`config.mk`:
```
export PLATFORM = asap7
export DESIGN_NAME = immediate_encoder
export DESIGN_NICKNAME = d
export VERILOG_FILES = /design/src/rtl/immediate_encoder.sv
export SDC_FILE = /design/constraint.sdc
export NUM_CORES = 1
export LEC_CHECK = 0
export ABC_CLOCK_PERIOD_IN_PS = 420
export BUFFER_PORTS_ARGS = -buffer_cell BUFx4_ASAP7_75t_R
export CORE_MARGIN = 1.5
export CORE_UTILIZATION = 45
export CORNER = TC
export CTS_CLUSTER_DIAMETER = 20
export DETAILED_ROUTE_END_ITERATION = 10
export GPL_TIMING_DRIVEN = 0
export PLACE_DENSITY = 0.77
export RECOVER_POWER = 100
export SLEW_MARGIN = 10
export SYNTH_ARGS = -nofsm -noshare
export SYNTH_HDL_FRONTEND = slang
export SYNTH_SLANG_ARGS = --single-unit
```
`constraint.sdc`:
```
# times in ps, capacitances in fF
create_clock -name clk -period 420 [get_ports clk]
set_input_delay 42 -clock clk [delete_from_list [all_inputs] [get_ports clk]]
set_output_delay 42 -clock clk [all_outputs]
set_load 1 [all_outputs]
```
`src/rtl/immediate_encoder.sv`:
```
`default_nettype none
// ============================================================================
//  Module   : immediate_encoder
//  Purpose  : Reverse immediate lookup. A 16-bit constant is captured on a
//             valid/ready accept. It is then compared against the fixed
//             8-entry immediate table, one entry per clock, in code order
//             0..7. The result is the 3-bit IMIN code that produces the
//             constant, or a miss if the constant is not encodable.
//             Completed hits and misses are counted in saturating counters.
//  Revision : 1.0 - initial release
// ----------------------------------------------------------------------------
//  Ports
//    clk        in   1      rising-edge clock
//    rst        in   1      synchronous active-high reset
//    in_valid   in   1      in_value is presented
//    in_ready   out  1      encoder idle and able to accept (from state reg)
//    in_value   in   16     constant to encode
//    out_valid  out  1      result available, held until out_ready
//    out_ready  in   1      consumer accepts the result
//    out_code   out  3      matching IMIN code, 0 on miss
//    out_hit    out  1      constant is encodable
//    out_value  out  16     echo of the captured constant
//    hit_cnt    out  CNT_W  completed hits, saturating
//    miss_cnt   out  CNT_W  completed misses, saturating
// ============================================================================
module immediate_encoder #(
    parameter int CNT_W = 8
) (
    input  logic             clk,
    input  logic             rst,
    input  logic             in_valid,
    output logic             in_ready,
    input  logic [15:0]      in_value,
    output logic             out_valid,
    input  logic             out_ready,
    output logic [2:0]       out_code,
    output logic             out_hit,
    output logic [15:0]      out_value,
    output logic [CNT_W-1:0] hit_cnt,
    output logic [CNT_W-1:0] miss_cnt
);

    typedef enum logic [1:0] {
        IDLE   = 2'd0,
        SEARCH = 2'd1,
        DONE   = 2'd2
    } state_t;

    localparam logic [2:0]       LAST_IDX = 3'd7;
    localparam logic [CNT_W-1:0] CNT_MAX  = {CNT_W{1'b1}};
    localparam logic [CNT_W-1:0] CNT_ONE  = {{(CNT_W-1){1'b0}}, 1'b1};

    // Fixed immediate table: code -> value produced by the decoder.
    function automatic logic [15:0] table_value(input logic [2:0] code);
        logic [15:0] value;
        case (code)
            3'd0:    value = 16'h0000;
            3'd1:    value = 16'h0001;
            3'd2:    value = 16'h0020;
            3'd3:    value = 16'h0040;
            3'd4:    value = 16'h0060;
            3'd5:    value = 16'hFFFF;
            3'd6:    value = 16'h0090;
            default: value = 16'h0009;
        endcase
        return value;
    endfunction

    state_t      state;
    state_t      state_next;
    logic [2:0]  idx;
    logic        match;
    logic        accept;
    logic        finish_hit;
    logic        finish_miss;
    logic        release_result;

    // ------------------------------------------------------------------------
    // State register
    // ------------------------------------------------------------------------
    always_ff @(posedge clk) begin
        if (rst) begin
            state <= IDLE;
        end else begin
            state <= state_next;
        end
    end

    // ------------------------------------------------------------------------
    // Next-state and handshake decode
    // ------------------------------------------------------------------------
    always_comb begin
        state_next     = state;
        in_ready       = 1'b0;
        accept         = 1'b0;
        finish_hit     = 1'b0;
        finish_miss    = 1'b0;
        release_result = 1'b0;
        // The comparison always uses the captured copy, so in_value may
        // change freely once the search has started.
        match          = (table_value(idx) == out_value);

        case (state)
            IDLE: begin
                in_ready = 1'b1;
                if (in_valid) begin
                    accept     = 1'b1;
                    state_next = SEARCH;
                end
            end
            SEARCH: begin
                if (match) begin
                    finish_hit = 1'b1;
                    state_next = DONE;
                end else if (idx == LAST_IDX) begin
                    finish_miss = 1'b1;
                    state_next  = DONE;
                end
            end
            DONE: begin
                if (out_ready) begin
                    release_result = 1'b1;
                    state_next     = IDLE;
                end
            end
            default: begin
                state_next = IDLE;
            end
        endcase
    end

    // ------------------------------------------------------------------------
    // Datapath: capture, search index, result and statistics registers
    // ------------------------------------------------------------------------
    always_ff @(posedge clk) begin
        if (rst) begin
            idx       <= 3'd0;
            out_value <= 16'h0000;
            out_valid <= 1'b0;
            out_code  <= 3'd0;
            out_hit   <= 1'b0;
            hit_cnt   <= {CNT_W{1'b0}};
            miss_cnt  <= {CNT_W{1'b0}};
        end else begin
            if (accept) begin
                out_value <= in_value;
                idx       <= 3'd0;
            end

            // No match and entries left: advance to the next table entry.
            if (state == SEARCH && !finish_hit && !finish_miss) begin
                idx <= idx + 3'd1;
            end

            if (finish_hit) begin
                out_code  <= idx;
                out_hit   <= 1'b1;
                out_valid <= 1'b1;
                if (hit_cnt != CNT_MAX) begin
                    hit_cnt <= hit_cnt + CNT_ONE;
                end
            end

            if (finish_miss) begin
                out_code  <= 3'd0;
                out_hit   <= 1'b0;
                out_valid <= 1'b1;
                if (miss_cnt != CNT_MAX) begin
                    miss_cnt <= miss_cnt + CNT_ONE;
                end
            end

            // Result stays stable in DONE until the consumer takes it.
            if (release_result) begin
                out_valid <= 1'b0;
            end
        end
    end

endmodule
`default_nettype wire

```
==> results.md, run 1 <==
- Outcome: complete, no violations
- CP bufs+invs: 3
- RSZ-0062 raised after global routing: no
- Critical path depth: 9
- Mapped Area: 32.3 um^2
- Full die area: 132 um^2
- Top cells by area, synth: DFFHQNx1 (38%), OA211x2 (8.3%), INVx1 (6.1%)
- Clock skew: 5.50 ps
- Avg WL per Cell: 1.62 um
- Via-per-instance ratio: 6.27
- H-tree levels: 2
- Synth Instances: 263
- Drt total wl: 628 um
- Post-synth top area cell: DFFHQNx1
- CP Cell Sequence: INVx1 > OR3x1 > OR5x1 > AO22x1 > OR3x1 > BUFx6f > BUFx12f > OR3x1 > AOI21x1
- Most common cell in the netlist: INVx1
- Area after DPL: 39.9 um^2
- WP data required: 459 ps
- Hold Path Class: in -> reg
- IO buf count: 57
- WHS Path Cells: 3
- Final setup TNS: 0 ps
- Pin count of the biggest net entering global routing: 13
- Synth top area share: 37.9%
- Arrival time worst endpoint: 421 ps
- Hold Fails Final Rpt: 0
- Global-route wire length before repair: 1060 um
- Die span in y: 11.5 um
- Post-synthesis sequential area ratio: 37.9%
- Reg2Reg Depth: 9
- Slew at the pin closest to its max-slew limit: 71.7 ps
- Chip Width: 11.5 um
- Reg2Reg Setup Slack: 38 ps
- Slew Limit Fails: 0
- Worst VDD drop: 1.66 mV
- Setup CP Type: reg -> reg
- DRC: 0
- Clk root buf: BUFx2
- Post-synth top flop: DFFHQNx1
- RD Place Congestion: 0.521
- Relative slew slack: 77.6%
- I/O pin count: 58
- Worst setup EP type: flip-flop
- Fin crit period: 382 ps
- TritonCTS clock tree: built
- Sink Count: 42
- CP max FO: 10
- End of the critical path: hit_cnt[7]
- Layout filler cell count: 371
- Worst-path clk slew: 39 ps
- Synth top cells by count: INVx1 (45), DFFHQNx1 (42), OA211x2 (23)
- Synth cell types: 31
- Critical Path Source Type: flip-flop
- Starting Density: 47.4%
- # hold bufs at CTS: 0
- Longest Clk Path Bufs: 2
- Asr flop ratio synth: 0%
- Gr usage total: 5.94%
- Core region area: 68.2 um^2
- Via count: 2,431
- Pleak: 0.0394 uW
- Layout cell share with drive strength beyond 1: 42.1%
- Cell mode on critical path: OR3x1
- Post-CTS Resized: 0
- RR Startpoint: idx[1]
- DP HPWL: 493 um
- Multi-input logic area: 16.8 um^2
- Final Net Count: 347
- Clock Latency Late Sink: 54 ps
- Finished Cell Area: 40.6 um^2
- Worst setup path startpoint: idx[1]
- CP max stage delay: 74 ps
- Delay-heaviest family, CP: simple AND/OR/NAND/NOR gates
- Total CTS buffers: 5
- Pwr/cell area: 6580 nW/um^2
- Peak Freq: 2.62 GHz
- Tot Pwr: 267 uW
- Worst reg2reg path endpoint: hit_cnt[7]
- Syn_area_per_cell: 0.123 um^2
- DRT antenna net count: 0
- 1st-iter DRT viols: 43
- FP Rows: 30
- Number of diodes: 0
- Vias in the first global route: 2,334
- Post-synth net total: 283
- Setup violators final: 0
- Seq cells post-synth: 42
- Syn-to-layout area delta: 25.6%
- Gr ovfl total: 0
- Max_cap viols: 0
- Register Area: 12.2 um^2
- Postcts setup bufs: 0
- Worst path slowest cell: DFFHQNx1
- Final period utilization: 90.9%
- Drt first pass iters: 4
- Ys Warns: 1
[routing by layer]
metal | part of all wire (%) | global-route usage, % | wire (um) | vias up
M3 | 46 | 11.4 | 286 | 129
M6 | 0 | 0 | 0 | 0
M7 | 0 | 0 | 0 | -
M1 | - | - | - | 1020
M2 | 39 | 12.5 | 248 | 1253
M5 | 3.7 | 1.76 | 23 | 0
M4 | 11 | 3.35 | 70 | 29
[state kept, by name (all words and copies together), names as in the netlist]
register	count
idx	3
out_value	16
hit_cnt	8
out_hit	1
state	2
miss_cnt	8
out_code	3
out_valid	1
[where the power goes]
part	internal [uW]	switching [uW]	leakage, uW
registers	127	6.46	0.00933
clock network	28.7	38.0	0.000853
logic	38.6	28.3	0.0293
total	195	72.8	0.0394
[cell families after synthesis]
group | synth area share [%]
compound gates | 25.1
xor+xnor | 0.496
buf+inv | 10.1
flops | 37.9
simple gates | 26.4
[worst register-to-register path, delay by kind of cell, from the launching register on]
kind,cells,stage delay (ps)
buf+inv,3,80
simple gates,4,164
compound gates,2,49
flops,1,74
[worst min path at each step]
stage / slack [ps] / from / to
4_1_cts: 14 / out_ready / state[1]
3_3_place_gp: 53 / out_hit / out_hit
2_1_floorplan: 52 / out_hit / out_hit
3_5_place_dp: 54 / out_hit / out_hit
6_report: 15 / out_ready / state[1]
5_1_grt: 10 / out_ready / state[1]
[stage by stage]
step                hold slack (ps)  setup WS, ps  instances  util, %
floorplan                      51.7          76.2        263        -
finish                         14.8          38.3        388     59.5
CTS                            13.8          53.2        388     59.6
global placement               53.3          60.6        380     58.5
global route                   10.3          26.7        388     59.5
detailed placement             54.4          59.5        380     58.5
[final cells by class]
type / count / area share, %
plain buffers: 13 / 3.05
clock buffers: 8 / 1.87
inverters: 46 / 4.95
multi-input cells: 162 / 41.3
flip-flops and latches: 42 / 30.2
well taps: 60 / 4.31
repair buffers: 57 / 14.3
[cells in the final DEF (no fill, tap or decap), types with 2 or more instances in the layout]
| cell type | synthesis | routed |
|---|---|---|
| NOR3x1 | 2 | 2 |
| AOI22x1 | 2 | 2 |
| AO32x1 | 2 | 2 |
| DFFHQNx1 | 42 | 42 |
| NAND3x1 | 2 | 2 |
| OA21x2 | 5 | 5 |
| OR2x2 | 20 | 20 |
| OA211x2 | 23 | 23 |
| OR3x1 | 14 | 14 |
| AND2x2 | 10 | 10 |
| BUFx4 | 0 | 57 |
| NAND2x1 | 10 | 10 |
| BUFx3 | 3 | 2 |
| OR4x1 | 3 | 3 |
| AND3x1 | 14 | 14 |
| AND4x1 | 6 | 6 |
| AOI21x1 | 9 | 9 |
| INVx1 | 45 | 46 |
| OAI21x1 | 7 | 7 |
| AOI211x1 | 6 | 6 |
| NOR2x1 | 9 | 9 |
| BUFx2 | 8 | 15 |
| AO21x1 | 12 | 12 |
Power figures use the tool's default switching activity.
==> inputs of run 2 (changes only) <==
--- a/config.mk
+++ b/config.mk
@@ -7,6 +7,7 @@
 export LEC_CHECK = 0
 export ABC_CLOCK_PERIOD_IN_PS = 420
 export BUFFER_PORTS_ARGS = -buffer_cell BUFx4_ASAP7_75t_R
+export CORE_ASPECT_RATIO = 0.9
 export CORE_MARGIN = 1.5
 export CORE_UTILIZATION = 45
 export CORNER = TC
==> constraint.sdc (replaced) <==
# times in ps, capacitances in fF
create_clock -name clk -period 420 [get_ports clk]
set_input_delay 42 -clock clk [delete_from_list [all_inputs] [get_ports clk]]
set_output_delay 42 -clock clk [all_outputs]
set_load 10 [all_outputs]
==> results.md, run 2 (synthesis results as in run 1) <==
- Outcome: complete, no violations
- Tot Pwr: 282 uW (+5.4%)
- Final period utilization: 91.4% (+0.55 points)
- Pin count of the biggest net entering global routing: 13 (unchanged)
- Final Net Count: 347 (unchanged)
- DP HPWL: 491 um (-0.51%)
- Hold Path Class: in -> reg
- Arrival time worst endpoint: 423 ps (+2 ps)
- DRT antenna net count: 0 (unchanged)
- Final setup TNS: 0 ps (unchanged)
- Total CTS buffers: 5 (unchanged)
- Cell mode on critical path: OR3x1
- Core region area: 69.8 um^2 (+2.2%)
- Critical Path Source Type: flip-flop
- I/O pin count: 58 (unchanged)
- Syn-to-layout area delta: 21.9%
- TritonCTS clock tree: built
- Pwr/cell area: 7150 nW/um^2 (+8.6%)
- Setup violators final: 0 (unchanged)
- Max_cap viols: 0 (unchanged)
- Starting Density: 46.4% (-1.0 points)
- Sink Count: 42 (unchanged)
- Gr ovfl total: 0 (unchanged)
- Slew Limit Fails: 0 (unchanged)
- Fin crit period: 384 ps (+2.32 ps)
- Biggest register: out_value
- Worst setup EP type: flip-flop
- IO buf count: 57 (unchanged)
- Largest register FFs: 16 (unchanged)
- RD Place Congestion: 0.537 (+2.9%)
- Pleak: 0.0362 uW (-8.3%)
- 1st-iter DRT viols: 70 (+63%)
- Worst setup path startpoint: idx[1]
- Cells after DPL: 378 (-0.53%)
- H-tree levels: 2 (unchanged)
- Avg WL per Cell: 1.63 um (+1.0%)
- # hold bufs at CTS: 0 (unchanged)
- Reg2Reg Setup Slack: 36 ps (-2 ps)
- Global-route wire length before repair: 1040 um (-2.4%)
- Longest Clk Path Bufs: 2 (unchanged)
- RR Startpoint: idx[1]
- WP data required: 459 ps (about the same)
- Clock Latency Late Sink: 55 ps (about the same)
- Slew at the pin closest to its max-slew limit: 77.6 ps (+5.93 ps)
- Via count: 2,469 (+1.6%)
- RSZ-0062 raised after global routing: no
- Hold Fails Final Rpt: 0 (unchanged)
- FP Rows: 29 (-3.3%)
- Post-CTS Resized: 0 (unchanged)
- Layout cell share with drive strength beyond 1: 42.1% (unchanged)
- Commonest cells after routing, fill and taps aside: BUFx2 (52), INVx1 (46), DFFHQNx1 (42)
- Vias in the first global route: 2,385 (+2.2%)
- CP Cell Sequence: INVx1 > OR3x1 > OR5x1 > AO22x1 > OR3x1 > BUFx6f > BUFx12f > OR3x1 > AOI21x1
- Gr usage total: 5.98% (+0.036 points)
- DRC: 0 (unchanged)
- CP max FO: 10 (unchanged)
- Finished Layout Cells: 386 (-0.52%)
- Regs by FF count: out_value x16, hit_cnt x8, miss_cnt x8
- Peak Freq: 2.60 GHz (-0.60%)
- Setup CP Type: reg -> reg
- Reg2Reg Depth: 9 (unchanged)
- CP max stage delay: 74 ps (about the same)
- Worst-path clk slew: 40 ps (about the same)
- Chip Width: 11.9 um (+4.0%)
- Die span in y: 11.0 um (-3.8%)
- Clock skew: 5.89 ps (+0.393 ps)
- Drt first pass iters: 2 (-2)
- Most common cell after layout, fill and taps aside: BUFx2
- Worst VDD drop: 1.93 mV (+16%)
- End of the critical path: hit_cnt[7]
- Full die area: 132 um^2 (about the same)
- Clk root buf: BUFx2
- WHS Path Cells: 3 (unchanged)
- Via-per-instance ratio: 6.40 (+2.1%)
- Relative slew slack: 75.8% (-1.9 points)
- Number of diodes: 0 (unchanged)
- Postcts setup bufs: 0 (unchanged)
- Worst reg2reg path endpoint: hit_cnt[7]
- Worst path slowest cell: DFFHQNx1
- Drt total wl: 631 um (+0.48%)
## run 2: cell count changes in the layout (fill, tap and decap cells not counted)
cell,change
BUFx2,+37
BUFx4,-38
BUFx10,-1
BUFx4f,+2
## run 2: through the flow
step	instance area [um^2]	hold WS (ps)	utilization [%]	worst slack, ps
global placement	39.8	53.1	57.1	60.1
CTS	40.6	14.8	58.1	49.7
detailed placement	39.8	54.3	57.1	58.8
floorplan	32.3	51.7	-	75.7
global route	39.4	12.5	56.5	22.3
finish	39.4	15.1	56.5	36.0
## run 2: layout make-up
class / count / area [um^2]
fill: 415 / 30.4
multi-input combinational: 162 / 16.8
sequential: 42 / 12.2
timing repair buffer: 57 / 4.71
inverter: 46 / 2.01
tap: 58 / 1.69
buffer: 13 / 1.24
clock buffer: 8 / 0.714
## run 2: worst max-delay path, delay by kind of cell, from the launching register on
family	cells	cell delay (ps)
AO/OA/AOI/OAI	2	48
buffers and inverters	3	82
flip-flops	1	74
AND/OR/NAND/NOR	4	162
## run 2: worst min-delay path by stage
stage / from / endpoint / slack (ps)
global placement: out_hit / out_hit / 53
floorplan: out_hit / out_hit / 52
global route: out_ready / state[1] / 12
CTS: out_ready / state[1] / 15
finish: out_ready / state[1] / 15
detailed placement: out_hit / out_hit / 54
## run 2: where the power goes
group	switching [uW]	internal (uW)
combinational	49.8	35.2
clock	38.1	25.1
sequential	6.40	127
## run 2: routing by layer
metal | wire length [um] | track usage (%) | vias to the layer above
M7 | 0 | 0 | -
M2 | 257 | 13.7 | 1294
M5 | 19 | 1.59 | 0
M1 | - | - | 1020
M3 | 269 | 10.6 | 125
M4 | 83 | 3.49 | 30
M6 | 0 | 0 | 0
==> inputs of run 3 (changes only) <==
--- a/config.mk
+++ b/config.mk
@@ -5,6 +5,7 @@
 export SDC_FILE = /design/constraint.sdc
 export NUM_CORES = 1
 export LEC_CHECK = 0
+export ABC_AREA = 1
 export ABC_CLOCK_PERIOD_IN_PS = 420
 export BUFFER_PORTS_ARGS = -buffer_cell BUFx4_ASAP7_75t_R
 export CORE_ASPECT_RATIO = 0.9
@@ -14,7 +15,7 @@
 export CTS_CLUSTER_DIAMETER = 20
 export DETAILED_ROUTE_END_ITERATION = 10
 export GPL_TIMING_DRIVEN = 0
-export PLACE_DENSITY = 0.77
+export PLACE_DENSITY = 0.76
 export RECOVER_POWER = 100
 export SLEW_MARGIN = 10
 export SYNTH_ARGS = -nofsm -noshare
==> results.md, run 3 <==
- Via-per-instance ratio: 5.87 (-8.2%)
- IO buf count: 56 (-1.8%)
- Most common cell after layout, fill and taps aside: BUFx2
- Chip Width: 12.9 um (+8.2%)
- Full die area: 154 um^2 (+17%)
- Asr flop ratio synth: 0% (unchanged)
- Critical Path Source Type: flip-flop
- Core region area: 85.4 um^2 (+22%)
- M2 WL: 283 um (+10%)
- Simple-Gate Fraction of Synth Area: 29.1% (+2.7 points)
- Seq cells post-synth: 42 (unchanged)
- Post-synth top area cell: DFFHQNx1
- Final setup TNS: 0 ps (unchanged)
- Worst VDD drop: 1.91 mV (-0.95%)
- Number of diodes: 0 (unchanged)
- Starting Density: 46.6% (+0.28 points)
- Layout cell share with drive strength beyond 1: 40.8% (-1.2 points)
- Die span in y: 11.9 um (+8.0%)
- # hold bufs at CTS: 0 (unchanged)
- Adder-Cell Fraction of Synth Area: 0% (unchanged)
- CP max FO: 9 (-1)
- Biggest register: out_value
- Clk root buf: BUFx2
- Top cells by area, synth: DFFHQNx1 (31%), OA21x2 (8.7%), XOR2x2 (8.1%)
- Reg2Reg Setup Slack: 54 ps (+18 ps)
- Util after Layout: 54.7% (-1.8 points)
- Synth top cells by count: INVx1 (44), DFFHQNx1 (42), NOR2x1 (36)
- Largest family of logic cells by synthesized area: simple AND/OR/NAND/NOR gates
- Syn-to-layout area delta: 17.3%
- RD Place Congestion: 0.500 (-6.8%)
- Pin count of the biggest net entering global routing: 14 (+1)
- Hold wc startpoint: in_value[9]
- Pwr/cell area: 6640 nW/um^2 (-7.2%)
- WP data required: 461 ps (+2 ps)
- DRT antenna net count: 0 (unchanged)
- Via count: 2,590 (+4.9%)
- Synth cell types: 28 (-9.7%)
- Commonest cells after routing, fill and taps aside: BUFx2 (54), INVx1 (44), DFFHQNx1 (42)
- Worst setup EP type: flip-flop
- Worst-path clk slew: 42 ps (+2 ps)
- Compound-cell area share of the yosys netlist: 22.0% (-3.1 points)
- Final period utilization: 87.0% (-4.4 points)
- DRC: 0 (unchanged)
- Hold Path Class: in -> reg
- Worst reg2reg path endpoint: miss_cnt[7]
- TritonCTS clock tree: built
- Slew at the pin closest to its max-slew limit: 111 ps (+33.1 ps)
- Synth top area share: 30.8% (-7.1 points)
- Drt first pass iters: 2 (unchanged)
- RSZ-0062 raised after global routing: no
- Endpoint, Worst Hold: out_value[9]
- DP HPWL: 565 um (+15%)
- Longest Clk Path Bufs: 2 (unchanged)
- Most common cell in the netlist: INVx1
- Reg2Reg Depth: 10 (+1)
- H-tree levels: 2 (unchanged)
- Total CTS buffers: 5 (unchanged)
- Fin crit period: 366 ps (-18.4 ps)
- Post-synth top flop: DFFHQNx1
- Global-route wire length before repair: 1120 um (+8.4%)
- WL M3: 321 um (+19%)
- Slew Limit Fails: 0 (unchanged)
- Largest register FFs: 16 (unchanged)
- I/O pin count: 58 (unchanged)
- Drt total wl: 687 um (+8.9%)
- Gr ovfl total: 0 (unchanged)
- Vias in the first global route: 2,569 (+7.7%)
- Setup CP Type: reg -> reg
- Final Net Count: 396 (+14%)
- M4 wire len: 60 um (-28%)
- FP Rows: 32 (+10%)
- Post-synth net total: 332 (+17%)
- 1st-iter DRT viols: 15 (-79%)
- Sink Count: 42 (unchanged)
- Hold Fails Final Rpt: 0 (unchanged)
- Setup violators final: 0 (unchanged)
- Post-synthesis sequential area ratio: 30.8% (-7.1 points)
- Syn_area_per_cell: 0.128 um^2 (+3.8%)
- Max_cap viols: 0 (unchanged)
- Relative slew slack: 65.4% (-10 points)
- Post-CTS Resized: 0 (unchanged)
- Regs by FF count: out_value x16, hit_cnt x8, miss_cnt x8
- Pleak: 0.0428 uW (+18%)
- Outcome: complete, no violations
- Clock Latency Late Sink: 56 ps (about the same)
- Clock skew: 6.51 ps (+0.617 ps)
- Mapped Area: 39.8 um^2 (+23%)
- Postcts setup bufs: 0 (unchanged)
- Ys Warns: 1 (unchanged)
- WHS Path Cells: 2 (-1)
- Synth Instances: 312 (+19%)
- Xor and xnor fraction of the mapped netlist area: 8.50% (+8.0 points)
- Arrival time worst endpoint: 407 ps (-17 ps)
- Peak Freq: 2.74 GHz (+5.0%)
- Layout filler cell count: 483 (+16%)
- Avg WL per Cell: 1.56 um (-4.7%)
- RR Startpoint: idx[0]
- Gr usage total: 5.53% (-0.45 points)
-- run 3: changes by cell type in the layout (fill, tap and decap cells not counted), moves of 13 or more --
cell     previous run  this run
OR2x2              20         0
OA211x2            23         1
NAND3x1             2        17
OA21x2              5        34
NOR2x1              9        38
NAND2x1            10        25
OAI21x1             7        22
OR3x1              14         1
XOR2x2              1        20
-- run 3: layout make-up --
cell class	instances	area, um^2	share of cell area, %
flip-flops and latches	42	12.2	26.2
clock buffers	7	0.875	1.87
well taps	64	1.87	4.00
repair buffers	57	4.68	10.0
inverters	52	2.43	5.21
plain buffers	13	1.18	2.53
clock inverters	1	0.0729	0.156
multi-input cells	205	23.4	50.0
-- run 3: per-layer routing --
layer | global-route usage, % | up-vias | part of all wire [%]
M7 | 0 | - | 0
M6 | 0 | 0 | 0
M5 | 1.06 | 0 | 3.1
M4 | 2.89 | 27 | 8.7
M3 | 10.8 | 96 | 47
M2 | 12.1 | 1360 | 41
M1 | - | 1107 | -
-- run 3: where the power goes --
part | leakage, uW | internal, uW | switching [uW]
Clock | 0.00120 | 39.0 | 40.2
Sequential | 0.00933 | 127 | 6.19
Combinational | 0.0323 | 36.0 | 61.6
Total | 0.0428 | 202 | 108
-- run 3: through the flow --
stage	std cells	power [uW]	cell area [um^2]	setup slack (ps)	hold WS, ps
after floorplan	312	222	39.8	93.9	51.4
after global placement	432	243	47.4	98.9	52.7
after detailed placement	432	244	47.4	95.5	53.2
after CTS	440	319	48.3	95.4	1.39
after global routing	441	318	46.7	42.0	5.33
final	441	310	46.7	54.4	7.98
-- run 3: worst max-delay path by stage --
| stage | from | to | slack [ps] | cells past startpoint |
|---|---|---|---|---|
| floorplan | hit_cnt[3] | hit_cnt[3] | 94 | 10 |
| global placement | hit_cnt[0] | hit_cnt[3] | 99 | 11 |
| detailed placement | hit_cnt[0] | hit_cnt[0] | 96 | 11 |
| CTS | hit_cnt[0] | hit_cnt[0] | 95 | 11 |
| global route | idx[0] | miss_cnt[1] | 42 | 10 |
| finish | idx[0] | miss_cnt[7] | 54 | 10 |
-- run 3: kinds of logic (layout without fill, tap and decap cells) --
group,Yosys count,after routing
buf+inv,65,130
xor+xnor,21,21
compound gates,80,80
flops,42,42
simple gates,104,104
-- run 3: worst max-delay path: stages, from the launching register on --
cell and delay [ps]:
DFFHQNx1 56, BUFx2 41, XOR2x1 39, NAND2x1 27, XOR2x2 40, NOR2x1 14
NAND2x2 16, NOR2x1 20, NOR2x1 56, NAND3x1 20, AOI21x1 15
